This run uses the ASAP7 PDK with modified .lib files. The gates' delay, capacitance and power values were changed, so the results differ from those of the original ASAP7. The other PDK files (.lef, .gds, wire RC) are unchanged.

`src/rtl/camera_sync_pkg.sv`:
```
// Shared types for the master/slave camera synchroniser.
// Holds FSM state encodings, the skew count type and its saturation value.
package camera_sync_pkg;

    typedef logic [7:0] count_t;

    localparam count_t SAT_COUNT = 8'd255;

    typedef enum logic [1:0] {
        MS_IDLE,
        MS_CNT_M,
        MS_CNT_S,
        MS_DONE
    } meas_state_t;

    typedef enum logic [2:0] {
        MA_WAIT_READY,
        MA_WAIT_ADC,
        MA_DELAY,
        MA_RST,
        MA_SAMPLE,
        MA_WAIT_ACK
    } master_state_t;

    typedef enum logic [2:0] {
        SL_IDLE,
        SL_ARMED,
        SL_RST,
        SL_SAMPLE,
        SL_RELEASE
    } slave_state_t;

    // Falling edge from a registered previous/current pair.
    function automatic logic fell(input logic prev, input logic cur);
        return prev & ~cur;
    endfunction

endpackage

```
`src/rtl/skew_measure.sv`:
```
// Edge detectors for both ADC status pins plus the one-shot skew measurement.
// Ports: i_clk/i_rst, the two end_adc pins; outputs the falling-edge strobes,
// the registered slave level, and the latched skew (o_mismatch_delay,
// o_slave_leads, o_ready).
module skew_measure
    import camera_sync_pkg::*;
(
    input  logic   i_clk,
    input  logic   i_rst,
    input  logic   i_master_end_adc,
    input  logic   i_slave_end_adc,
    output logic   o_master_fall,
    output logic   o_slave_fall,
    output logic   o_slave_level,
    output count_t o_mismatch_delay,
    output logic   o_slave_leads,
    output logic   o_ready
);

    logic        r_m_cur;
    logic        r_m_prev;
    logic        r_s_cur;
    logic        r_s_prev;
    meas_state_t r_state;
    count_t      r_cnt;
    count_t      r_mis;
    logic        r_leads;
    logic        r_ready;

    logic        w_m_fall;
    logic        w_s_fall;
    logic        w_other_fall;

    // Pipes clear to 0 so a pin already low at reset release never
    // looks like a falling edge.
    assign w_m_fall = fell(r_m_prev, r_m_cur);
    assign w_s_fall = fell(r_s_prev, r_s_cur);

    // While counting, only the lagging camera's edge ends the measurement.
    assign w_other_fall = (r_state == MS_CNT_M) ? w_s_fall : w_m_fall;

    always_ff @(posedge i_clk) begin
        if (i_rst) begin
            r_m_cur  <= 1'b0;
            r_m_prev <= 1'b0;
            r_s_cur  <= 1'b0;
            r_s_prev <= 1'b0;
            r_state  <= MS_IDLE;
            r_cnt    <= '0;
            r_mis    <= '0;
            r_leads  <= 1'b0;
            r_ready  <= 1'b0;
        end else begin
            r_m_cur  <= i_master_end_adc;
            r_m_prev <= r_m_cur;
            r_s_cur  <= i_slave_end_adc;
            r_s_prev <= r_s_cur;

            unique case (r_state)
                MS_IDLE: begin
                    if (w_m_fall && w_s_fall) begin
                        r_mis   <= '0;
                        r_leads <= 1'b0;
                        r_ready <= 1'b1;
                        r_state <= MS_DONE;
                    end else if (w_m_fall) begin
                        r_cnt   <= '0;
                        r_state <= MS_CNT_M;
                    end else if (w_s_fall) begin
                        r_cnt   <= '0;
                        r_state <= MS_CNT_S;
                    end
                end
                MS_CNT_M, MS_CNT_S: begin
                    if (w_other_fall) begin
                        r_mis   <= r_cnt + 8'd1;
                        r_leads <= (r_state == MS_CNT_S);
                        r_ready <= 1'b1;
                        r_state <= MS_DONE;
                    end else if (r_cnt == SAT_COUNT - 8'd1) begin
                        // Other camera never answered; report full scale.
                        r_mis   <= SAT_COUNT;
                        r_leads <= (r_state == MS_CNT_S);
                        r_ready <= 1'b1;
                        r_state <= MS_DONE;
                    end else begin
                        r_cnt <= r_cnt + 8'd1;
                    end
                end
                MS_DONE: begin
                    r_state <= MS_DONE;
                end
                default: r_state <= MS_IDLE;
            endcase
        end
    end

    assign o_master_fall    = w_m_fall;
    assign o_slave_fall     = w_s_fall;
    assign o_slave_level    = r_s_cur;
    assign o_mismatch_delay = r_mis;
    assign o_slave_leads    = r_leads;
    assign o_ready          = r_ready;

endmodule

```
`src/rtl/camera_sync_core.sv`:
```
// Master/slave image sensor synchroniser on a single pixel clock.
// Ports: pix_clk/rst_FSM; master/slave end_adc status pins; open-drain drives
// sync_req_n_o/ack_n_o with resolved levels sync_req_n_i/ack_n_i; camera
// rst/sample pulses; measured skew (mismatch_delay, slave_leads, ready).
module camera_sync_core
    import camera_sync_pkg::*;
#(
    parameter int RST_CYCLES    = 4,
    parameter int SAMPLE_CYCLES = 2,
    parameter int ACK_TIMEOUT   = 32
) (
    input  logic       pix_clk,
    input  logic       rst_FSM,
    input  logic       master_end_adc,
    input  logic       slave_end_adc,
    output logic       sync_req_n_o,
    input  logic       sync_req_n_i,
    output logic       ack_n_o,
    input  logic       ack_n_i,
    output logic       master_rst_cam,
    output logic       master_sample_cam,
    output logic       slave_rst_cam,
    output logic       slave_sample_cam,
    output logic [7:0] mismatch_delay,
    output logic       slave_leads,
    output logic       ready
);

    localparam int TO_W = $clog2(ACK_TIMEOUT + 1);

    localparam logic [3:0]      RST_LAST = 4'(RST_CYCLES - 1);
    localparam logic [3:0]      SMP_LAST = 4'(SAMPLE_CYCLES - 1);
    localparam logic [TO_W-1:0] TO_LAST  = TO_W'(ACK_TIMEOUT - 1);

    logic   w_m_fall;
    logic   w_s_fall;
    logic   w_s_level;
    count_t w_mis;
    logic   w_leads;
    logic   w_ready;
    count_t w_delay;

    logic r_req_q;
    logic r_ack_q;

    master_state_t   r_m_state;
    logic            r_m_rst;
    logic            r_m_smp;
    logic            r_req_n;
    logic [TO_W-1:0] r_to;
    logic [3:0]      r_m_cnt;
    count_t          r_dly;

    slave_state_t r_s_state;
    logic         r_s_rst;
    logic         r_s_smp;
    logic         r_ack_n;
    logic [3:0]   r_s_cnt;

    skew_measure u_skew (
        .i_clk            (pix_clk),
        .i_rst            (rst_FSM),
        .i_master_end_adc (master_end_adc),
        .i_slave_end_adc  (slave_end_adc),
        .o_master_fall    (w_m_fall),
        .o_slave_fall     (w_s_fall),
        .o_slave_level    (w_s_level),
        .o_mismatch_delay (w_mis),
        .o_slave_leads    (w_leads),
        .o_ready          (w_ready)
    );

    // A leading slave gets no extra wait; the master only delays
    // when it is the early camera.
    assign w_delay = w_leads ? '0 : w_mis;

    // Bus levels resolve off-chip; register them before use.
    always_ff @(posedge pix_clk) begin
        if (rst_FSM) begin
            r_req_q <= 1'b1;
            r_ack_q <= 1'b1;
        end else begin
            r_req_q <= sync_req_n_i;
            r_ack_q <= ack_n_i;
        end
    end

    always_ff @(posedge pix_clk) begin
        if (rst_FSM) begin
            r_m_state <= MA_WAIT_READY;
            r_m_rst   <= 1'b0;
            r_m_smp   <= 1'b0;
            r_req_n   <= 1'b1;
            r_to      <= '0;
            r_m_cnt   <= '0;
            r_dly     <= '0;
        end else begin
            // Request runs independently of the pulse phases: it ends
            // on ack or on timeout, whichever comes first.
            if (!r_req_n) begin
                if (!r_ack_q || r_to == TO_LAST) begin
                    r_req_n <= 1'b1;
                end else begin
                    r_to <= r_to + 1'b1;
                end
            end

            unique case (r_m_state)
                MA_WAIT_READY: begin
                    if (w_ready) begin
                        r_m_state <= MA_WAIT_ADC;
                    end
                end
                MA_WAIT_ADC: begin
                    if (w_m_fall) begin
                        if (w_delay == '0) begin
                            r_m_state <= MA_RST;
                            r_m_rst   <= 1'b1;
                            r_m_cnt   <= '0;
                            r_req_n   <= 1'b0;
                            r_to      <= '0;
                        end else begin
                            r_dly     <= w_delay;
                            r_m_state <= MA_DELAY;
                        end
                    end
                end
                MA_DELAY: begin
                    if (r_dly == 8'd1) begin
                        r_m_state <= MA_RST;
                        r_m_rst   <= 1'b1;
                        r_m_cnt   <= '0;
                        r_req_n   <= 1'b0;
                        r_to      <= '0;
                    end else begin
                        r_dly <= r_dly - 8'd1;
                    end
                end
                MA_RST: begin
                    if (r_m_cnt == RST_LAST) begin
                        r_m_rst   <= 1'b0;
                        r_m_smp   <= 1'b1;
                        r_m_cnt   <= '0;
                        r_m_state <= MA_SAMPLE;
                    end else begin
                        r_m_cnt <= r_m_cnt + 4'd1;
                    end
                end
                MA_SAMPLE: begin
                    if (r_m_cnt == SMP_LAST) begin
                        r_m_smp   <= 1'b0;
                        r_m_state <= MA_WAIT_ACK;
                    end else begin
                        r_m_cnt <= r_m_cnt + 4'd1;
                    end
                end
                MA_WAIT_ACK: begin
                    if (r_req_n) begin
                        r_m_state <= MA_WAIT_ADC;
                    end
                end
                default: r_m_state <= MA_WAIT_READY;
            endcase
        end
    end

    always_ff @(posedge pix_clk) begin
        if (rst_FSM) begin
            r_s_state <= SL_IDLE;
            r_s_rst   <= 1'b0;
            r_s_smp   <= 1'b0;
            r_ack_n   <= 1'b1;
            r_s_cnt   <= '0;
        end else begin
            unique case (r_s_state)
                SL_IDLE: begin
                    if (w_s_fall) begin
                        r_s_state <= SL_ARMED;
                    end
                end
                SL_ARMED: begin
                    if (!r_req_q) begin
                        r_s_state <= SL_RST;
                        r_s_rst   <= 1'b1;
                        r_ack_n   <= 1'b0;
                        r_s_cnt   <= '0;
                    end else if (w_s_level) begin
                        // Conversion ended without a request; stand down.
                        r_s_state <= SL_IDLE;
                    end
                end
                SL_RST: begin
                    if (r_s_cnt == RST_LAST) begin
                        r_s_rst   <= 1'b0;
                        r_s_smp   <= 1'b1;
                        r_s_cnt   <= '0;
                        r_s_state <= SL_SAMPLE;
                    end else begin
                        r_s_cnt <= r_s_cnt + 4'd1;
                    end
                end
                SL_SAMPLE: begin
                    if (r_s_cnt == SMP_LAST) begin
                        r_s_smp   <= 1'b0;
                        r_s_state <= SL_RELEASE;
                    end else begin
                        r_s_cnt <= r_s_cnt + 4'd1;
                    end
                end
                SL_RELEASE: begin
                    if (r_req_q) begin
                        r_ack_n   <= 1'b1;
                        r_s_state <= SL_IDLE;
                    end
                end
                default: r_s_state <= SL_IDLE;
            endcase
        end
    end

    assign sync_req_n_o      = r_req_n;
    assign ack_n_o           = r_ack_n;
    assign master_rst_cam    = r_m_rst;
    assign master_sample_cam = r_m_smp;
    assign slave_rst_cam     = r_s_rst;
    assign slave_sample_cam  = r_s_smp;
    assign mismatch_delay    = w_mis;
    assign slave_leads       = w_leads;
    assign ready             = w_ready;

endmodule

```
`config.mk`:
```
export PLATFORM = asap7
export DESIGN_NAME = camera_sync_core
export DESIGN_NICKNAME = d
export VERILOG_FILES = /design/src/rtl/camera_sync_pkg.sv /design/src/rtl/skew_measure.sv /design/src/rtl/camera_sync_core.sv
export SDC_FILE = /design/constraint.sdc
export NUM_CORES = 1
export LEC_CHECK = 0
export ABC_AREA = 1
export CAP_MARGIN = 20
export CORE_MARGIN = 0.5
export CORE_UTILIZATION = 65
export CORNER = TC
export CTS_CLUSTER_SIZE = 12
export DETAILED_ROUTE_END_ITERATION = 12
export DONT_BUFFER_PORTS = 1
export PLACE_DENSITY = 0.95
export SYNTH_ARGS = -nofsm -noshare
export SYNTH_HDL_FRONTEND = slang
export SYNTH_HIERARCHICAL = 1
export SYNTH_MINIMUM_KEEP_SIZE = 0
export SYNTH_SLANG_ARGS = --single-unit
export TC_NLDM_LIB_FILES = /design/modified/asap7sc7p5t_AO_RVT_TT_nldm_211120.lib /design/modified/asap7sc7p5t_INVBUF_RVT_TT_nldm_220122.lib /design/modified/asap7sc7p5t_OA_RVT_TT_nldm_211120.lib /design/modified/asap7sc7p5t_SIMPLE_RVT_TT_nldm_211120.lib /design/modified/asap7sc7p5t_SEQ_RVT_TT_nldm_220123.lib
export TNS_END_PERCENT = 10
```
`constraint.sdc`:
```
# times in ps, capacitances in fF
create_clock -name pix_clk -period 450 [get_ports pix_clk]
set_input_delay 45 -clock pix_clk [delete_from_list [all_inputs] [get_ports pix_clk]]
set_output_delay 45 -clock pix_clk [all_outputs]
set_load 1 [all_outputs]
```
`asap7_excerpts/config.mk`:
```
# Some lines of asap7/config.mk
# A value set with ?= is a default, which the design's own settings replace.
export DONT_USE_CELLS          = *x1p*_ASAP7* *xp*_ASAP7*
export DONT_USE_CELLS          += SDF* ICG*
export MIN_ROUTING_LAYER       ?= M2
export MIN_CLK_ROUTING_LAYER   ?= M4
export MAX_ROUTING_LAYER       ?= M7
```
`asap7_excerpts/tech.lef`:
```
# Some lines of asap7/lef/asap7_tech_1x_201209.lef
LAYER M1
  TYPE ROUTING ;
  DIRECTION VERTICAL ;
  PITCH 0.036 ;
  WIDTH 0.018 ;
END M1
LAYER M2
  TYPE ROUTING ;
  DIRECTION HORIZONTAL ;
  WIDTH 0.018 ;
  PITCH 0.045 0.036 ;
END M2
LAYER M3
  TYPE ROUTING ;
  DIRECTION VERTICAL ;
  PITCH 0.036 ;
  WIDTH 0.018 ;
END M3
LAYER M4
  TYPE ROUTING ;
  DIRECTION HORIZONTAL ;
  PITCH 0.048 ;
  WIDTH 0.024 ;
END M4
LAYER M5
  TYPE ROUTING ;
  DIRECTION VERTICAL ;
  PITCH 0.048 ;
  WIDTH 0.024 ;
END M5
LAYER M6
  TYPE ROUTING ;
  DIRECTION HORIZONTAL ;
  PITCH 0.064 ;
  WIDTH 0.032 ;
END M6
LAYER M7
  TYPE ROUTING ;
  DIRECTION VERTICAL ;
  PITCH 0.064 ;
  WIDTH 0.032 ;
  TYPE ROUTING ;
  DIRECTION VERTICAL ;
END M7
# Some lines of asap7/lef/asap7sc7p5t_28_R_1x_220121a.lef
SITE asap7sc7p5t
  CLASS CORE ;
  SIZE 0.054 BY 0.270 ;
END asap7sc7p5t
```
`asap7_excerpts/setRC.tcl`:
```
# Some lines of asap7/setRC.tcl
# Resistance in kohm and capacitance in fF, per um of wire. Final timing uses extracted values instead.
set_layer_rc -layer M2 -resistance 4.62311E-02 -capacitance 1.84542E-01
set_layer_rc -layer M3 -resistance 3.63251E-02 -capacitance 1.53955E-01
set_layer_rc -layer M4 -resistance 2.03083E-02 -capacitance 1.89434E-01
set_layer_rc -layer M5 -resistance 1.93005E-02 -capacitance 1.71593E-01
set_layer_rc -layer M6 -resistance 1.18619E-02 -capacitance 1.76146E-01
set_layer_rc -layer M7 -resistance 1.25311E-02 -capacitance 1.47030E-01
set_wire_rc -signal -resistance 3.23151E-02 -capacitance 1.73323E-01
set_wire_rc -clock -resistance 5.13971E-02 -capacitance 1.44549E-01
```
`asap7_excerpts/modified/cells.lib`:
```
/* Modified .lib (not the original ASAP7 values) */
/* Excerpt of the modified library that the flow read. Cells: for some kinds of gate, the type with
   the most instances after synthesis of run 1. It also covers part of the worst setup path after
   synthesis of run 1. Some of that path's arcs have their delay table, with only the index points
   near the path's slews and loads. Further tables are examples, with their first few index points
   only. Units and nominal conditions, the same in each file, are given once. Everything else is
   left out. */
/* /design/modified/asap7sc7p5t_AO_RVT_TT_nldm_211120.lib (modified) */
library (asap7sc7p5t_AO_RVT_TT_nldm_211120) {
  delay_model : table_lookup;
  capacitive_load_unit (1,ff);
  leakage_power_unit : "1pW";
  time_unit : "1ps";
  voltage_unit : "1V";
  nom_voltage : 0.7;
  lu_table_template (delay_template_7x7_x1) {
    variable_1 : input_net_transition;
    variable_2 : total_output_net_capacitance;
  }
  cell (AOI21x1_ASAP7_75t_R) {
    area : 0.11664;
    leakage_power () {
      value : 154.89;
    }
    pin (Y) {
      direction : output;
      function : "(!A1 * !B) + (!A2 * !B)";
      timing () {
        related_pin : "A2";
        timing_sense : negative_unate;
        timing_type : combinational;
        cell_rise (delay_template_7x7_x1) {
          index_1 ("5, 10, 20");
          index_2 ("0.36, 0.72");
          values ( \
            "7.49383, 8.71539", \
            "8.67425, 9.881", \
            "10.5987, 11.9989" \
          );
        }
      }
    }
    pin (A1) {
      direction : input;
      capacitance : 1.20152;
      rise_capacitance : 1.18674;
      fall_capacitance : 1.20152;
    }
    pin (A2) {
      direction : input;
      capacitance : 1.04035;
      rise_capacitance : 1.04035;
      fall_capacitance : 1.03946;
    }
    pin (B) {
      direction : input;
      capacitance : 1.22512;
      rise_capacitance : 1.22512;
      fall_capacitance : 1.22299;
    }
  }
}
/* /design/modified/asap7sc7p5t_INVBUF_RVT_TT_nldm_220122.lib (modified) */
library (asap7sc7p5t_INVBUF_RVT_TT_nldm_211120) {
  lu_table_template (delay_template_7x7_x1) {
    variable_1 : input_net_transition;
    variable_2 : total_output_net_capacitance;
  }
  cell (BUFx2_ASAP7_75t_R) {
    area : 0.0729;
    leakage_power () {
      value : 263.302;
    }
    pin (Y) {
      direction : output;
      function : "A";
      timing () {
        related_pin : "A";
        timing_sense : positive_unate;
        timing_type : combinational;
        cell_rise (delay_template_7x7_x1) {
          index_1 ("5, 10, 20");
          index_2 ("1.44, 2.88, 5.76");
          values ( \
            "16.2821, 19.47, 25.2144", \
            "17.9913, 21.1121, 26.9619", \
            "21.0973, 24.2392, 29.9583" \
          );
        }
      }
    }
    pin (A) {
      direction : input;
      capacitance : 0.470166;
      rise_capacitance : 0.470166;
      fall_capacitance : 0.470122;
    }
  }
  cell (INVx1_ASAP7_75t_R) {
    area : 0.04374;
    leakage_power () {
      value : 117.665;
    }
    pin (Y) {
      direction : output;
      function : "!A";
    }
    pin (A) {
      direction : input;
      capacitance : 0.607529;
      rise_capacitance : 0.607529;
      fall_capacitance : 0.607254;
    }
  }
  cell (INVx2_ASAP7_75t_R) {
    area : 0.05832;
    pin (Y) {
      direction : output;
      function : "!A";
      timing () {
        related_pin : "A";
        timing_sense : negative_unate;
        timing_type : combinational;
        cell_rise (delay_template_7x7_x1) {
          index_1 ("40, 80, 160");
          index_2 ("1.44, 2.88");
          values ( \
            "14.2741, 19.2802", \
            "19.2239, 26.1529", \
            "25.9456, 35.506" \
          );
        }
      }
    }
    pin (A) {
      direction : input;
      capacitance : 1.16895;
      rise_capacitance : 1.16895;
      fall_capacitance : 1.16778;
    }
  }
}
/* /design/modified/asap7sc7p5t_OA_RVT_TT_nldm_211120.lib (modified) */
library (asap7sc7p5t_OA_RVT_TT_nldm_211120) {
  lu_table_template (delay_template_7x7_x1) {
    variable_1 : input_net_transition;
    variable_2 : total_output_net_capacitance;
  }
  cell (OAI21x1_ASAP7_75t_R) {
    area : 0.11664;
    leakage_power () {
      value : 332.001;
    }
    pin (Y) {
      direction : output;
      function : "(!A1 * !A2) + (!B)";
      timing () {
        related_pin : "A1";
        timing_sense : negative_unate;
        timing_type : combinational;
        cell_rise (delay_template_7x7_x1) {
          index_1 ("5, 10");
          index_2 ("0.72, 1.44, 2.88");
          values ( \
            "9.81502, 12.5223, 17.8953", \
            "11.2562, 13.9907, 19.3976" \
          );
        }
      }
    }
    pin (A1) {
      direction : input;
      capacitance : 1.47949;
      rise_capacitance : 1.47949;
      fall_capacitance : 1.45908;
    }
    pin (A2) {
      direction : input;
      capacitance : 1.26682;
      rise_capacitance : 1.26682;
      fall_capacitance : 1.26672;
    }
    pin (B) {
      direction : input;
      capacitance : 1.66342;
      rise_capacitance : 1.66057;
      fall_capacitance : 1.66342;
    }
  }
}
/* /design/modified/asap7sc7p5t_SIMPLE_RVT_TT_nldm_211120.lib (modified) */
library (asap7sc7p5t_SIMPLE_RVT_TT_nldm_211120) {
  lu_table_template (delay_template_7x7_x1) {
    variable_1 : input_net_transition;
    variable_2 : total_output_net_capacitance;
  }
  power_lut_template (power_template_7x7_x1) {
    variable_1 : input_transition_time;
    variable_2 : total_output_net_capacitance;
  }
  cell (AND3x1_ASAP7_75t_R) {
    area : 0.08748;
    leakage_power () {
      value : 177.338;
    }
    pin (Y) {
      direction : output;
      function : "(A * B * C)";
      timing () {
        related_pin : "A";
        timing_sense : positive_unate;
        timing_type : combinational;
        cell_rise (delay_template_7x7_x1) {
          index_1 ("5, 10, 20");
          index_2 ("0.72, 1.44, 2.88");
          values ( \
            "15.1132, 17.7231, 22.1864", \
            "16.0073, 18.6498, 23.0619", \
            "17.9849, 20.5514, 25.007" \
          );
        }
      }
    }
    pin (A) {
      direction : input;
      capacitance : 0.607448;
      rise_capacitance : 0.606775;
      fall_capacitance : 0.607448;
    }
    pin (B) {
      direction : input;
      capacitance : 0.569605;
      rise_capacitance : 0.569605;
      fall_capacitance : 0.557334;
    }
    pin (C) {
      direction : input;
      capacitance : 0.568859;
      rise_capacitance : 0.568859;
      fall_capacitance : 0.555455;
    }
  }
  cell (NAND2x1_ASAP7_75t_R) {
    area : 0.08748;
    leakage_power () {
      value : 187.033;
    }
    pin (Y) {
      direction : output;
      function : "(!A) + (!B)";
      internal_power () {
        related_pin : "B";
        rise_power (power_template_7x7_x1) {
          index_1 ("5, 10, 20");
          index_2 ("0.72, 1.44, 2.88");
          values ( \
            "0.236552, 0.245962, 0.253583", \
            "0.227246, 0.234618, 0.243146", \
            "0.21804, 0.223649, 0.232146" \
          );
        }
      }
    }
    pin (A) {
      direction : input;
      capacitance : 0.980281;
      rise_capacitance : 0.980281;
      fall_capacitance : 0.944431;
    }
    pin (B) {
      direction : input;
      capacitance : 0.980428;
      rise_capacitance : 0.978955;
      fall_capacitance : 0.980428;
    }
  }
  cell (NAND2x2_ASAP7_75t_R) {
    area : 0.1458;
    pin (Y) {
      direction : output;
      function : "(!A) + (!B)";
      timing () {
        related_pin : "B";
        timing_sense : negative_unate;
        timing_type : combinational;
        cell_rise (delay_template_7x7_x1) {
          index_1 ("10, 20, 40");
          index_2 ("5.76, 11.52, 23.04");
          values ( \
            "13.6479, 21.8819, 38.1335", \
            "16.189, 24.3872, 40.7393", \
            "21.3583, 29.8284, 46.0325" \
          );
        }
      }
    }
    pin (A) {
      direction : input;
      capacitance : 1.90283;
      rise_capacitance : 1.90283;
      fall_capacitance : 1.82906;
    }
    pin (B) {
      direction : input;
      capacitance : 2.01912;
      rise_capacitance : 2.01776;
      fall_capacitance : 2.01912;
    }
  }
  cell (NOR2x1_ASAP7_75t_R) {
    area : 0.08748;
    leakage_power () {
      value : 114.888;
    }
    pin (Y) {
      direction : output;
      function : "(!A * !B)";
      timing () {
        related_pin : "B";
        timing_sense : negative_unate;
        timing_type : combinational;
        cell_fall (delay_template_7x7_x1) {
          index_1 ("5, 10, 20");
          index_2 ("1.44, 2.88");
          values ( \
            "7.6491, 11.3235", \
            "8.88711, 12.6625", \
            "11.4223, 15.2976" \
          );
        }
      }
      internal_power () {
        related_pin : "B";
        rise_power (power_template_7x7_x1) {
          index_1 ("5, 10");
          index_2 ("0.72, 1.44, 2.88");
          values ( \
            "0.180184, 0.183715, 0.186253", \
            "0.174472, 0.179905, 0.181412" \
          );
        }
      }
    }
    pin (A) {
      direction : input;
      capacitance : 0.871183;
      rise_capacitance : 0.838456;
      fall_capacitance : 0.871183;
    }
    pin (B) {
      direction : input;
      capacitance : 0.884947;
      rise_capacitance : 0.884947;
      fall_capacitance : 0.882798;
    }
  }
  cell (OR2x2_ASAP7_75t_R) {
    area : 0.08748;
    leakage_power () {
      value : 277.844;
    }
    pin (Y) {
      direction : output;
      function : "(A) + (B)";
      timing () {
        related_pin : "A";
        timing_sense : positive_unate;
        timing_type : combinational;
        cell_rise (delay_template_7x7_x1) {
          index_1 ("5, 10");
          index_2 ("1.44, 2.88, 5.76");
          values ( \
            "15.8866, 18.7834, 23.9654", \
            "17.4014, 20.3119, 25.4963" \
          );
        }
      }
    }
    pin (A) {
      direction : input;
      capacitance : 0.450978;
      rise_capacitance : 0.440958;
      fall_capacitance : 0.450978;
    }
    pin (B) {
      direction : input;
      capacitance : 0.46348;
      rise_capacitance : 0.46348;
      fall_capacitance : 0.462408;
    }
  }
  cell (XOR2x2_ASAP7_75t_R) {
    area : 0.16038;
    leakage_power () {
      value : 356.55;
    }
    pin (Y) {
      direction : output;
      function : "(A * !B) + (!A * B)";
      timing () {
        related_pin : "A";
        timing_sense : positive_unate;
        timing_type : combinational;
        when : "!B";
        cell_rise (delay_template_7x7_x1) {
          index_1 ("5, 10, 20");
          index_2 ("1.44, 2.88, 5.76");
          values ( \
            "18.3659, 21.4806, 26.8188", \
            "19.3276, 22.4403, 27.7784", \
            "21.111, 24.2091, 29.5286" \
          );
        }
      }
    }
    pin (A) {
      direction : input;
      capacitance : 0.84717;
      rise_capacitance : 0.772015;
      fall_capacitance : 0.84717;
    }
    pin (B) {
      direction : input;
      capacitance : 0.894269;
      rise_capacitance : 0.894269;
      fall_capacitance : 0.88719;
    }
  }
}
/* /design/modified/asap7sc7p5t_SEQ_RVT_TT_nldm_220123.lib (modified) */
library (asap7sc7p5t_SEQ_RVT_TT_nldm_220123) {
  lu_table_template (delay_template_7x7) {
    variable_1 : input_net_transition;
    variable_2 : total_output_net_capacitance;
  }
  power_lut_template (passive_power_template_7x1) {
    variable_1 : input_transition_time;
  }
  cell (DFFHQNx1_ASAP7_75t_R) {
    area : 0.2916;
    leakage_power () {
      value : 413.527;
    }
    pin (QN) {
      direction : output;
      function : "IQN";
      timing () {
        related_pin : "CLK";
        timing_sense : non_unate;
        timing_type : rising_edge;
        cell_fall (delay_template_7x7) {
          index_1 ("5, 10");
          index_2 ("2.88, 5.76");
          values ( \
            "54.8188, 66.3752", \
            "56.4353, 67.9921" \
          );
        }
      }
    }
    pin (CLK) {
      direction : input;
      capacitance : 0.465241;
      rise_capacitance : 0.464978;
      fall_capacitance : 0.465241;
      internal_power () {
        when : "(!D * !QN)";
        fall_power (passive_power_template_7x1) {
          index_1 ("5, 10");
          values ( \
            "0.482023, 0.47914" \
          );
        }
      }
    }
    pin (D) {
      direction : input;
      capacitance : 0.547646;
      rise_capacitance : 0.547646;
      fall_capacitance : 0.544592;
    }
    ff (IQN,IQNN) {
      clocked_on : "CLK";
      next_state : "!D";
    }
  }
}
```
The following results are with the modified .lib, not the original.
=== After elaboration in Yosys (flattened, before gate mapping) ===
Index checks and enable logic that the tools add are counted.
W data, S select, Z words.

* Bitwise operators: 4
* $add $sub $neg: 5
* Reductions and logical operators: 30
* Multiplexer cells: 84
* Eq/ne operators: 43

{| class="wikitable"
|+ Operators by type and width
! cell !! count
|-
| $mux W8 || 12
|-
| $pmux W8 S2 || 3
|-
| $mux W3 || 12
|-
| $mux W4 || 8
|-
| $ne A2 B2 Y1 const B || 16
|-
| $mux W6 || 5
|-
| $mux W1 || 25
|-
| $reduce_and A5 Y1 || 4
|-
| $pmux W3 S6 || 1
|-
| $reduce_and A3 Y1 || 6
|-
| $pmux W4 S4 || 1
|-
| $pmux W3 S5 || 1
|-
| $pmux W1 S2 || 7
|-
| $eq A3 B2 Y1 const B || 4
|-
| $pmux W4 S3 || 1
|-
| $pmux W6 S2 || 1
|-
| $reduce_bool A2 Y1 || 6
|-
| $mux W2 || 5
|-
| $eq A3 B3 Y1 const B || 3
|-
| $add A4 B1 Y4 const B || 2
|-
| $add A8 B1 Y8 const B || 1
|-
| $eq A4 B1 Y1 const B || 2
|-
| $eq A4 B2 Y1 const B || 2
|-
| $eq A8 B1 Y1 const B || 1
|-
| 27 further kinds || 37
|}

* Word-level logic and storage cells: 189
* Register bits: 60
* Output and inout port bits: 16

=== Logic depth before layout (Yosys ltp) ===
Gate-level depths: netlist of run 1.

* Depth after elaboration: 7
* Depth in mapped cells: 10
* Gate-level depth less buffers: 10

=== Cells and area by module ===
Netlist of run 1, hierarchy kept.

{| class="wikitable"
|+ Modules (own cells, without submodules)
! module !! cells an instance !! seq. area each (um^2) !! area an instance (um^2) !! instances
|-
| camera_sync_core || 323 || 10.498 || 38.287 || 1
|-
| skew_measure || 177 || 6.998 || 21.374 || 1
|}

=== Worst setup path before layout of run 1 ===
OpenSTA, ideal clock, no wires.

* Path type: register -> register
* From: register u_skew.r_state[1]
* To: register u_skew.r_cnt[0]
* Path slack: 235.6 ps
* Data arrival time: 194.8 ps
* Stages on the path, launching flop included: 10
* Cell sequence: DFFHQNx1 INVx2 NOR2x1 NAND2x1 NAND2x2 NAND2x2 NAND2x1 NAND2x1 NAND2x1 AOI21x1

* Longest elaborated chain between the ends: 4

{| class="wikitable"
|+ Ends and longest elaborated chain
! element !! line !! source
|-
| from (decl) || skew_measure.sv:24 || <nowiki>meas_state_t r_state;</nowiki>
|-
| from (signal assigned) || skew_measure.sv:48 || <nowiki>r_state <= MS_IDLE;</nowiki>
|-
| from (signal assigned) || skew_measure.sv:65 || <nowiki>r_state <= MS_DONE;</nowiki>
|-
| from (signal assigned) || skew_measure.sv:68 || <nowiki>r_state <= MS_CNT_M;</nowiki>
|-
| $eq A2 B2 Y1 / $eq A2 B1 Y1 (equally long branches) || skew_measure.sv:59, skew_measure.sv:40 ||
|-
| $reduce_or A2 Y1 / $mux W1 (equally long branches) || skew_measure.sv:59, skew_measure.sv:40 ||
|-
| $ne A2 B2 Y1 (no line) / $reduce_bool A2 Y1 (equally long branches) || - ||
|-
| $reduce_and A5 Y1 (no line) || - ||
|-
| to (signal assigned) || skew_measure.sv:87 || <nowiki>r_cnt <= r_cnt + 8'd1;</nowiki>
|-
| to (decl) || skew_measure.sv:25 || <nowiki>count_t r_cnt;</nowiki>
|}

Parallel ways exist; a longest one is shown, timed or not.
A chain may end at the register's enable or synchronous reset.

=== Worst setup path in the final report of run 1 ===
* From: register r_m_state[2]
* To: register r_dly[1]

* Longest elaborated chain between the ends: 3

{| class="wikitable"
|+ Ends and longest elaborated chain
! element !! line !! source
|-
| from (decl) || camera_sync_core.sv:46 || <nowiki>master_state_t r_m_state;</nowiki>
|-
| from (signal assigned) || camera_sync_core.sv:90 || <nowiki>r_m_state <= MA_WAIT_READY;</nowiki>
|-
| from (signal assigned) || camera_sync_core.sv:111 || <nowiki>r_m_state <= MA_WAIT_ADC;</nowiki>
|-
| from (signal assigned) || camera_sync_core.sv:117 || <nowiki>r_m_state <= MA_RST;</nowiki>
|-
| $eq A3 B2 Y1 / $eq A3 B1 Y1 (equally long branches) || camera_sync_core.sv:108 || <nowiki>unique case (r_m_state)</nowiki>
|-
| $ne A2 B2 Y1 (no line), or another cell as far along || - ||
|-
| $reduce_and A4 Y1 (no line) || - ||
|-
| to (signal assigned) || camera_sync_core.sv:123 || <nowiki>r_dly <= w_delay;</nowiki>
|-
| to (signal assigned) || camera_sync_core.sv:136 || <nowiki>r_dly <= r_dly - 8'd1;</nowiki>
|-
| to (decl) || camera_sync_core.sv:52 || <nowiki>count_t r_dly;</nowiki>
|}

Parallel ways exist; a longest one is shown, timed or not.

=== Cells and area after synthesis of run 1, for the excerpt's cell types ===
{| class="wikitable"
|+ Cells by type
! cell !! count !! area of all instances (um^2)
|-
| NAND2x1 || 98 || 8.573
|-
| INVx1 || 76 || 3.324
|-
| NOR2x1 || 61 || 5.336
|-
| DFFHQNx1 || 60 || 17.496
|-
| AOI21x1 || 40 || 4.666
|-
| AND3x1 || 16 || 1.400
|-
| XOR2x2 || 13 || 2.085
|-
| NAND2x2 || 11 || 1.604
|-
| OAI21x1 || 8 || 0.933
|-
| BUFx2 || 7 || 0.510
|-
| INVx2 || 4 || 0.233
|-
| OR2x2 || 3 || 0.262
|-
| types not in the excerpt (23) || 103 || 13.239
|-
| all cells || 500 || 59.661
|}

=== Worst setup path after synthesis of run 1, arc by arc ===
OpenSTA, ideal clock, no wires.

* Path type: register -> register
* Launch clock arrival: 0.0 ps

{| class="wikitable"
|+ Arc by arc
! cell !! pins !! transitions !! input transition (ps) !! fanout !! output load (fF) !! arc delay (ps)
|-
| DFFHQNx1 || CLK -> QN || rise -> fall || 0.0 || 4 || 4.66 || 60.4
|-
| INVx2 || A -> Y || fall -> rise || 43.0 || 2 || 1.87 || 16.2
|-
| NOR2x1 || B -> Y || rise -> fall || 18.3 || 2 || 1.85 || 12.1
|-
| NAND2x1 || B -> Y || fall -> rise || 14.3 || 1 || 1.90 || 11.8
|-
| NAND2x2 || A -> Y || rise -> fall || 16.7 || 8 || 9.30 || 15.5
|-
| NAND2x2 || B -> Y || fall -> rise || 23.1 || 8 || 8.34 || 20.7
|-
| NAND2x1 || B -> Y || rise -> fall || 30.9 || 1 || 0.98 || 9.2
|-
| NAND2x1 || B -> Y || fall -> rise || 10.6 || 8 || 7.83 || 27.7
|-
| NAND2x1 || B -> Y || rise -> fall || 53.5 || 1 || 1.04 || 11.3
|-
| AOI21x1 || A2 -> Y || fall -> rise || 13.6 || 1 || 0.55 || 10.0
|}

* Data arrival time: 194.8 ps
* Data required time: 430.4 ps
* Path slack: 235.6 ps

The following results are with the modified .lib, not the original.
==> results of run 1 <==
-- cells by family after synthesis --
family / Yosys count / share of synthesized area
simple gates: 246 / 0.4235
buf+inv: 100 / 0.09775
compound gates: 79 / 0.1452
flops: 60 / 0.2933
xor+xnor: 15 / 0.04032
-- registers in the layout, indices dropped and copies added (netlist names), 2 cells and up --
signal                   count
r_s_state                    3
u_skew/r_state               2
u_skew/o_mismatch_delay      8
r_m_state                    3
r_m_cnt                      4
r_dly                        8
r_s_cnt                      4
r_to                         6
u_skew/r_cnt                 8
-- final cells by class --
class | count | share of cell area
multi-input combinational | 340 | 0.5866
sequential | 60 | 0.2825
inverter | 86 | 0.06662
tap | 70 | 0.03296
timing repair buffer | 9 | 0.01059
clock inverter | 7 | 0.01012
clock buffer | 9 | 0.01059
-- worst max-delay path, delay by kind of cell, from the launching register on --
| kind | cells | cell delay [ps] |
|---|---|---|
| and+or+nand+nor | 5 | 97 |
| DFF | 1 | 91 |
| buffers and inverters | 2 | 37 |
| AOI/OAI and AO/OA | 1 | 8 |
-- Yosys cell counts --
| cell type | instances | share of area |
|---|---|---|
| NAND2x1 | 98 | 0.14 |
| INVx1 | 76 | 0.056 |
| NOR2x1 | 61 | 0.089 |
| DFFHQNx1 | 60 | 0.29 |
| AOI21x1 | 40 | 0.078 |
| AO21x1 | 18 | 0.026 |
| AND3x1 | 16 | 0.023 |
| NAND3x1 | 14 | 0.038 |
| XOR2x2 | 13 | 0.035 |
| AND2x2 | 12 | 0.018 |
| NOR3x1 | 12 | 0.032 |
| NAND2x2 | 11 | 0.027 |
| NOR2x2 | 9 | 0.022 |
| OA21x2 | 8 | 0.014 |
| OAI21x1 | 8 | 0.016 |
| BUFx2 | 7 | 0.0086 |
| INVx2 | 4 | 0.0039 |
| BUFx6f | 3 | 0.0073 |
| NAND3x2 | 3 | 0.015 |
| OR2x2 | 3 | 0.0044 |
| OR3x1 | 3 | 0.0044 |
| AND4x1 | 2 | 0.0034 |
| AO21x2 | 2 | 0.0034 |
| BUFx12f | 2 | 0.0088 |
| BUFx4f | 2 | 0.0039 |
| INVx3 | 2 | 0.0024 |
| INVx6 | 2 | 0.0039 |
| XNOR2x2 | 2 | 0.0054 |
| AND3x2 | 1 | 0.0017 |
| AND4x2 | 1 | 0.0020 |
| AO221x1 | 1 | 0.0024 |
| AOI211x1 | 1 | 0.0029 |
| AOI22x1 | 1 | 0.0024 |
| INVx4 | 1 | 0.0015 |
| INVx5 | 1 | 0.0017 |
-- where the power goes --
group,leakage (nW),internal [mW],switching [mW]
sequential,23.9,0.179,0.0327
clock,2.89,0.0314,0.0669
combinational,66.8,0.175,0.292
-- timing repair --
action	4_1_cts	5_1_grt
endpoints found under the hold margin	46	0
hold buffers	9	0
endpoints found under the setup margin	0	0
-- cell usage in the layout, fill, tap and decap left out, drive strengths merged --
| cell | instances |
|---|---|
| INV | 93 |
| OR3 | 3 |
| AO221 | 1 |
| OA21 | 8 |
| AND3 | 17 |
| NOR3 | 12 |
| XOR2 | 13 |
| XNOR2 | 2 |
| BUF | 18 |
| NAND2 | 109 |
| AO21 | 20 |
| AOI21 | 40 |
| NAND3 | 17 |
| NOR2 | 70 |
| AND4 | 3 |
| OR2 | 3 |
| OAI21 | 8 |
| DFFHQN | 60 |
| AOI211 | 1 |
| AND2 | 12 |
| AOI22 | 1 |
-- stage by stage --
stage                       util  cells
after global routing      0.6896    581
after global placement    0.6680    556
final                     0.6896    581
after detailed placement  0.6680    556
after CTS                 0.6896    581
after floorplan                -    500
-- layer usage --
metal	GRT usage	vias up	share of wire
M1	-	1550	-
M2	0.2128	1922	0.37
M3	0.2225	113	0.54
M4	0.02781	29	0.061
M5	0.02767	0	0.026
M6	0	0	0
M7	0	-	0
-- worst max-delay path by stage --
stage | depth (start not counted) | to | from | slack (ps)
after detailed placement | 7 | r_dly[5] | r_m_state[2] | 214
after global routing | 8 | r_dly[1] | r_m_state[2] | 198
after global placement | 7 | r_dly[5] | r_m_state[2] | 219
after floorplan | 9 | u_skew/r_cnt[0] | u_skew/r_state[1] | 236
final | 8 | r_dly[1] | r_m_state[2] | 206
after CTS | 8 | r_dly[1] | r_m_state[2] | 207
==> results list, run 1 <==
- The flow ran to the end, and the final reports show no timing, DRC or antenna violations.
* Post-placement worst setup slack: 214.0 ps
- The detail route stage leaves a number of antenna-violating nets equal to 0.
* Worst-case hold slack: 9.134 ps
- The tightest min-delay check is of the primary input to flip-flop type.
- After detailed routing, the number of vias per cell comes to 6.220.
- Counting every instance in the synthesized netlist gives 500.
- Ordered list of cells on the worst path: NAND3x2, INVx5, NAND2x2, NAND2x2, NAND2x2, INVx6, NAND2x1, AOI21x1
- In the final routing, the length of wire on M2 measures 313 um.
- Total standard cell area after synthesis: 59.66 um^2
* Worst setup slack after layout: 205.8 ps
- Measured against its own limit, the worst slew margin works out to 0.1999.
* Antenna diode instance count: 0
- GP Congestion: 0.5506
- Final Power: 0.7768 mW
- The clock tree synthesis step divided the H-tree into 3 levels.
- Number of gates resized after cts: 0
* Site row count: 35
- Number of stages on the worst hold path: 4
* Clock tree root buffer cell: BUFx2
- Setup repair after global routing missed its margin: no
- Total clock buffers created by CTS: 9
* Wire length of the first global-routing pass: 1487 um
* Final Setup Violations: 0
* MaxCap Viol Count: 0
- Setup slack on the worst reg-to-reg path comes out at 206 ps.
- M3 Routed Length: 447 um
* Final worst-path cycle share: 0.5427
- The number of hold-slack violations in the final timing report is 0.
- Across every metal layer, demand over resource in global routing totals 0.1019.
- Dividing the detail-routed wire length by the instance count gives 1.437 um.
- Counting every sink on the clock net gives 60.
- Maximum operating frequency: 4094 MHz
* Nature of the critical path endpoint: flip-flop
- The slowest stage of the critical path belongs to the cell DFFHQNx1.
- LEAKAGE: 93.54 nW
- Number of nets at the end of the flow: 512
- The total area inside the core boundary comes to 89.81 um^2.
- For this block, the routed nets add up to 835 um of wire.
* Tmin final: 244.2 ps
- On the worst path, the slowest cell contributes a delay of 91 ps.
* Arrival @ worst endpoint: 297 ps
* Pins Over Slew Limit: 0
* Width of the die: 10.58 um
- Ports: 22
- Buffer depth of the longest clock path: 2
* Hold-critical path endpoint: u_skew/r_m_cur
* Most common cell type on the critical path: NAND2x2
* Required time of the critical path: 503 ps
* Worst reg2reg startpoint: r_m_state[2]
- Initial core utilization: 0.6643
- Vias in the first global route: 3,585
* DP HPWL: 653.5 um
- The number of cells on the worst reg-to-reg path is 8.
* Actual slew at the worst max-slew pin: 256.0 ps
* Sum of overflow across all layers after global routing: 0
- Entering global routing, the biggest net connects 47 pins.
* Drt first-iter violations: 56
* Syn Area/Cell: 0.1193 um^2
- Insertion delay to the later sink of the worst-skew pair: 60 ps
* Power density over the cells: 12,540 mW/mm^2
- Once the clock tree was built, the setup fixing pass inserted 0 buffers.
* Count of unique library cells instantiated by Yosys: 35
* Area of combinational cells with multiple inputs: 36.33 um^2
- Register Area: 17.50 um^2
- Maximum net fanout on the critical path: 14
- STA classifies the critical path startpoint as a flip-flop.
- In the detailed route, the total length drawn on M4 is 51 um.
* Floorplan die height: 10.58 um
- Number of flip-flops and latches in the synthesized netlist: 60
- Setup clock skew after layout: 5.565 ps
* Filler instances: 414
- TritonCTS built the clock tree.
- The worst-case IR drop observed on VDD is 3.550 mV.
- Setup Total Neg Slack: 0 ps
- For this run, the number of Yosys warnings is 33.
- The number of nets in the synthesized netlist is 506.
* Initial DRT Pass Iterations: 3
- In this run the most critical hold path is launched from master_end_adc.
* Share of synthesized area occupied by flip-flops and latches: 0.2933
* Layout-stage area growth over the synthesis result: 3.813%
* Clock transition time at the flip-flop clock pins of the worst setup and hold paths: 35 ps
- In the final layout, the share of cells above drive strength 1 is 0.1957.
* Number of port buffers: 0
- The die covers 111.9 um^2.
* Final routed DRC violation total: 0
- After detailed placement, the total cell area comes to 60.00 um^2.
- In this run the critical register-to-register path is captured at r_dly[1].
- Final design area excluding fillers: 61.94 um^2
* Vias post-DR: 3,614
- The worst setup path is of the flip-flop to flip-flop kind.
No activity file was read; power rests on OpenSTA's default activity.
==> run 2: changes to the inputs <==
Settings changed: CORE_UTILIZATION 65 to 58, PLACE_DENSITY 0.95 to 0.9.
Clock period 450 ps to 210 ps, I/O delays scaled along.
The following results are with the modified .lib, not the original.
==> results list, run 2 (synthesis gave the netlist of run 1 again) <==
- Measured against its own limit, the worst slew margin works out to 0.6866.
* TritonCTS clock tree: done
- Antenna diode instance count: 0
- Arrival @ worst endpoint: 253 ps
* Width of the die: 11.14 um
- Worst-case hold slack: -44.62 ps
- Post-detailed-route count of antenna-violating nets: 0
- Summed over all nets, wire length on M4 after detailed routing comes to 55 um.
- Leading cell type in the layout, fill and taps excluded: NAND2x1
* Wl on M2: 342 um
- The first global-routing pass estimated 1563 um of wire.
- The finished layout holds 636 standard cells, fillers aside.
- Initial core utilization: 0.5914
- Most common cell type on the critical path: NAND2x2
- Nature of the critical path endpoint: flip-flop
- Final Setup Violations: 0
- Pins Over Slew Limit: 0
* Number of stages on the worst hold path: 1
- Filler instances: 478
* Hold-critical path endpoint: slave_rst_cam
- Number of hold-slack violations in the final timing report: 39
- Run status: complete, but fails checks
- Register-to-register setup slack: 1 ps
* Floorplan die height: 11.14 um
- Vias post-DR: 3,843
- Area of placed instances: 62.71 um^2
- Power spread over the standard cell area amounts to 27,050 mW/mm^2.
* Startpoint type of the worst setup path: flip-flop
- Summed over all cells, the static leakage comes to 109.1 nW.
* Maximum net fanout on the critical path: 8
- Largest net degree at the start of global routing: 48
* Drt first-iter violations: 39
* Setup clock skew after layout: 5.777 ps
- Summing all non-filler instances in the final layout gives an area of 66.85 um^2.
- Max-cap violations in this run came to 0.
* Count of cell instances traversed by the critical path: 9
- Initial DRT Pass Iterations: 2
- In this run the critical register-to-register path is launched from u_skew/r_state[1].
* Slowest cell on the critical path: DFFHQNx1
- Number of port buffers: 0
* Ordered list of cells on the worst path: BUFx3, NOR2x2, NAND2x2, NAND2x2, NAND2x2, AOI21x1, BUFx6f, NAND2x1, AOI21x1
- Maximum operating frequency: 4787 MHz
- The die covers 124.1 um^2.
- Average wire per standard cell: 1.472 um
- Clock tree root buffer cell: BUFx2
* Ports: 22
- Cell type group with the largest total delay on the critical path: flip-flops
* Failing checks: negative hold slack
- Final worst-path cycle share: 0.9948
* Insertion delay to the later sink of the worst-skew pair: 59 ps
- The floorplan has 37 rows.
- The number of clock buffers added by TritonCTS is 9.
- Required time of the critical path: 254 ps
- Setup repair after global routing missed its margin: yes
* Type of the setup path with the least slack: flip-flop to flip-flop
- For the pin with the worst max-slew slack, the measured transition is 100.3 ps.
* DP HPWL: 688.3 um
* # H-tree levels: 3
* Overall fraction of global-route tracks in use: 0.09806
* Path depth of the worst reg2reg path: 9
* Placed insts: 587
- The total overflow left after global routing is 0.
* Final routed DRC violation total: 0
- The largest single stage delay on the critical path is 63 ps.
- After clock tree synthesis, the clock-pin slew on the worst setup and hold paths is 31 ps.
- The library cells used most frequently in the layout, excluding fill and tap cells, are 95 x NAND2x1, 72 x INVx1, 60 x NOR2x1.
* Largest voltage drop on the vdd net: 11.13 mV
- The final layout contains 563 nets.
- After detailed routing, the total wire length is 936 um.
- Dividing the detail-routed via count by the number of cells gives 6.042.
* Clock sinks: 60
- The congestion estimate from routability-driven global placement came to 0.5100.
- Core area: 100.9 um^2
* Layout-stage area growth over the synthesis result: 12.05%
- After clock tree synthesis, the flow added hold-fix buffers numbering 28.
- M3 Routed Length: 516 um
* Count of buffer and inverter cells on the critical path: 2
- Worst hold start: rst_FSM
- The via count of the first global-routing pass was 3,728.
- Buffer depth of the longest clock path: 2
- Endpoint of the lowest-slack register-to-register path: u_skew/r_cnt[4]
* Critical path launch point: u_skew/r_state[1]
- Tmin final: 208.9 ps
- Worst min path class: primary input to flip-flop
* Proportion of layout cells with a drive suffix above 1: 0.2847
run 2: layout make-up:
type                    instances  area (um^2)  area share
well taps                      74        2.158     0.03228
clock buffers                  14        1.064     0.01592
clock inverters                 2       0.1166    0.001745
inverters                      86        4.184     0.06260
repair buffers                 58        4.899     0.07328
flip-flops and latches         60        17.51      0.2619
multi-input cells             342        36.92      0.5522
run 2: power breakdown:
group	switching, mW	internal, mW
Sequential	0.0497	0.384
Combinational	0.682	0.489
Clock	0.118	0.0846
run 2: how the worst max path moves through the flow:
stage / end / slack (ps)
after floorplan: u_skew/o_mismatch_delay[6] / -4
after global placement: u_skew/r_cnt[5] / 5
after detailed placement: u_skew/r_cnt[4] / -4
after CTS: u_skew/o_mismatch_delay[6] / 0.8
after global routing: u_skew/r_cnt[4] / -4
final: u_skew/r_cnt[4] / 1
run 2: repair_timing:
item / in CTS / in global routing
setup buffers: 1 / 2
setup endpoints to repair: 8 / 29
resized for setup: 1 / 10
cloned: 0 / 2
pin swaps: 1 / 6
hold endpoints to repair: 47 / 39
run 2: per-stage QoR:
| stage | utilization | worst slack [ps] | total power [mW] | TNS (ps) |
|---|---|---|---|---|
| 6_report | 0.6627 | 1.082 | 1.808 | 0 |
| 5_1_grt | 0.6627 | -3.844 | 1.875 | -12.84 |
| 4_1_cts | 0.6552 | 0.7576 | 1.772 | 0 |
| 3_5_place_dp | 0.6216 | -4.309 | 1.556 | -24.75 |
| 3_3_place_gp | 0.6216 | 5.221 | 1.537 | 0 |
| 2_1_floorplan | - | -3.818 | 1.440 | -38.04 |
run 2: per-layer routing:
| metal | global-route usage | share of wire |
|---|---|---|
| M2 | 0.2051 | 0.37 |
| M3 | 0.2128 | 0.55 |
| M4 | 0.02717 | 0.059 |
| M5 | 0.02843 | 0.024 |
| M6 | 0 | 0 |
| M7 | 0 | 0 |
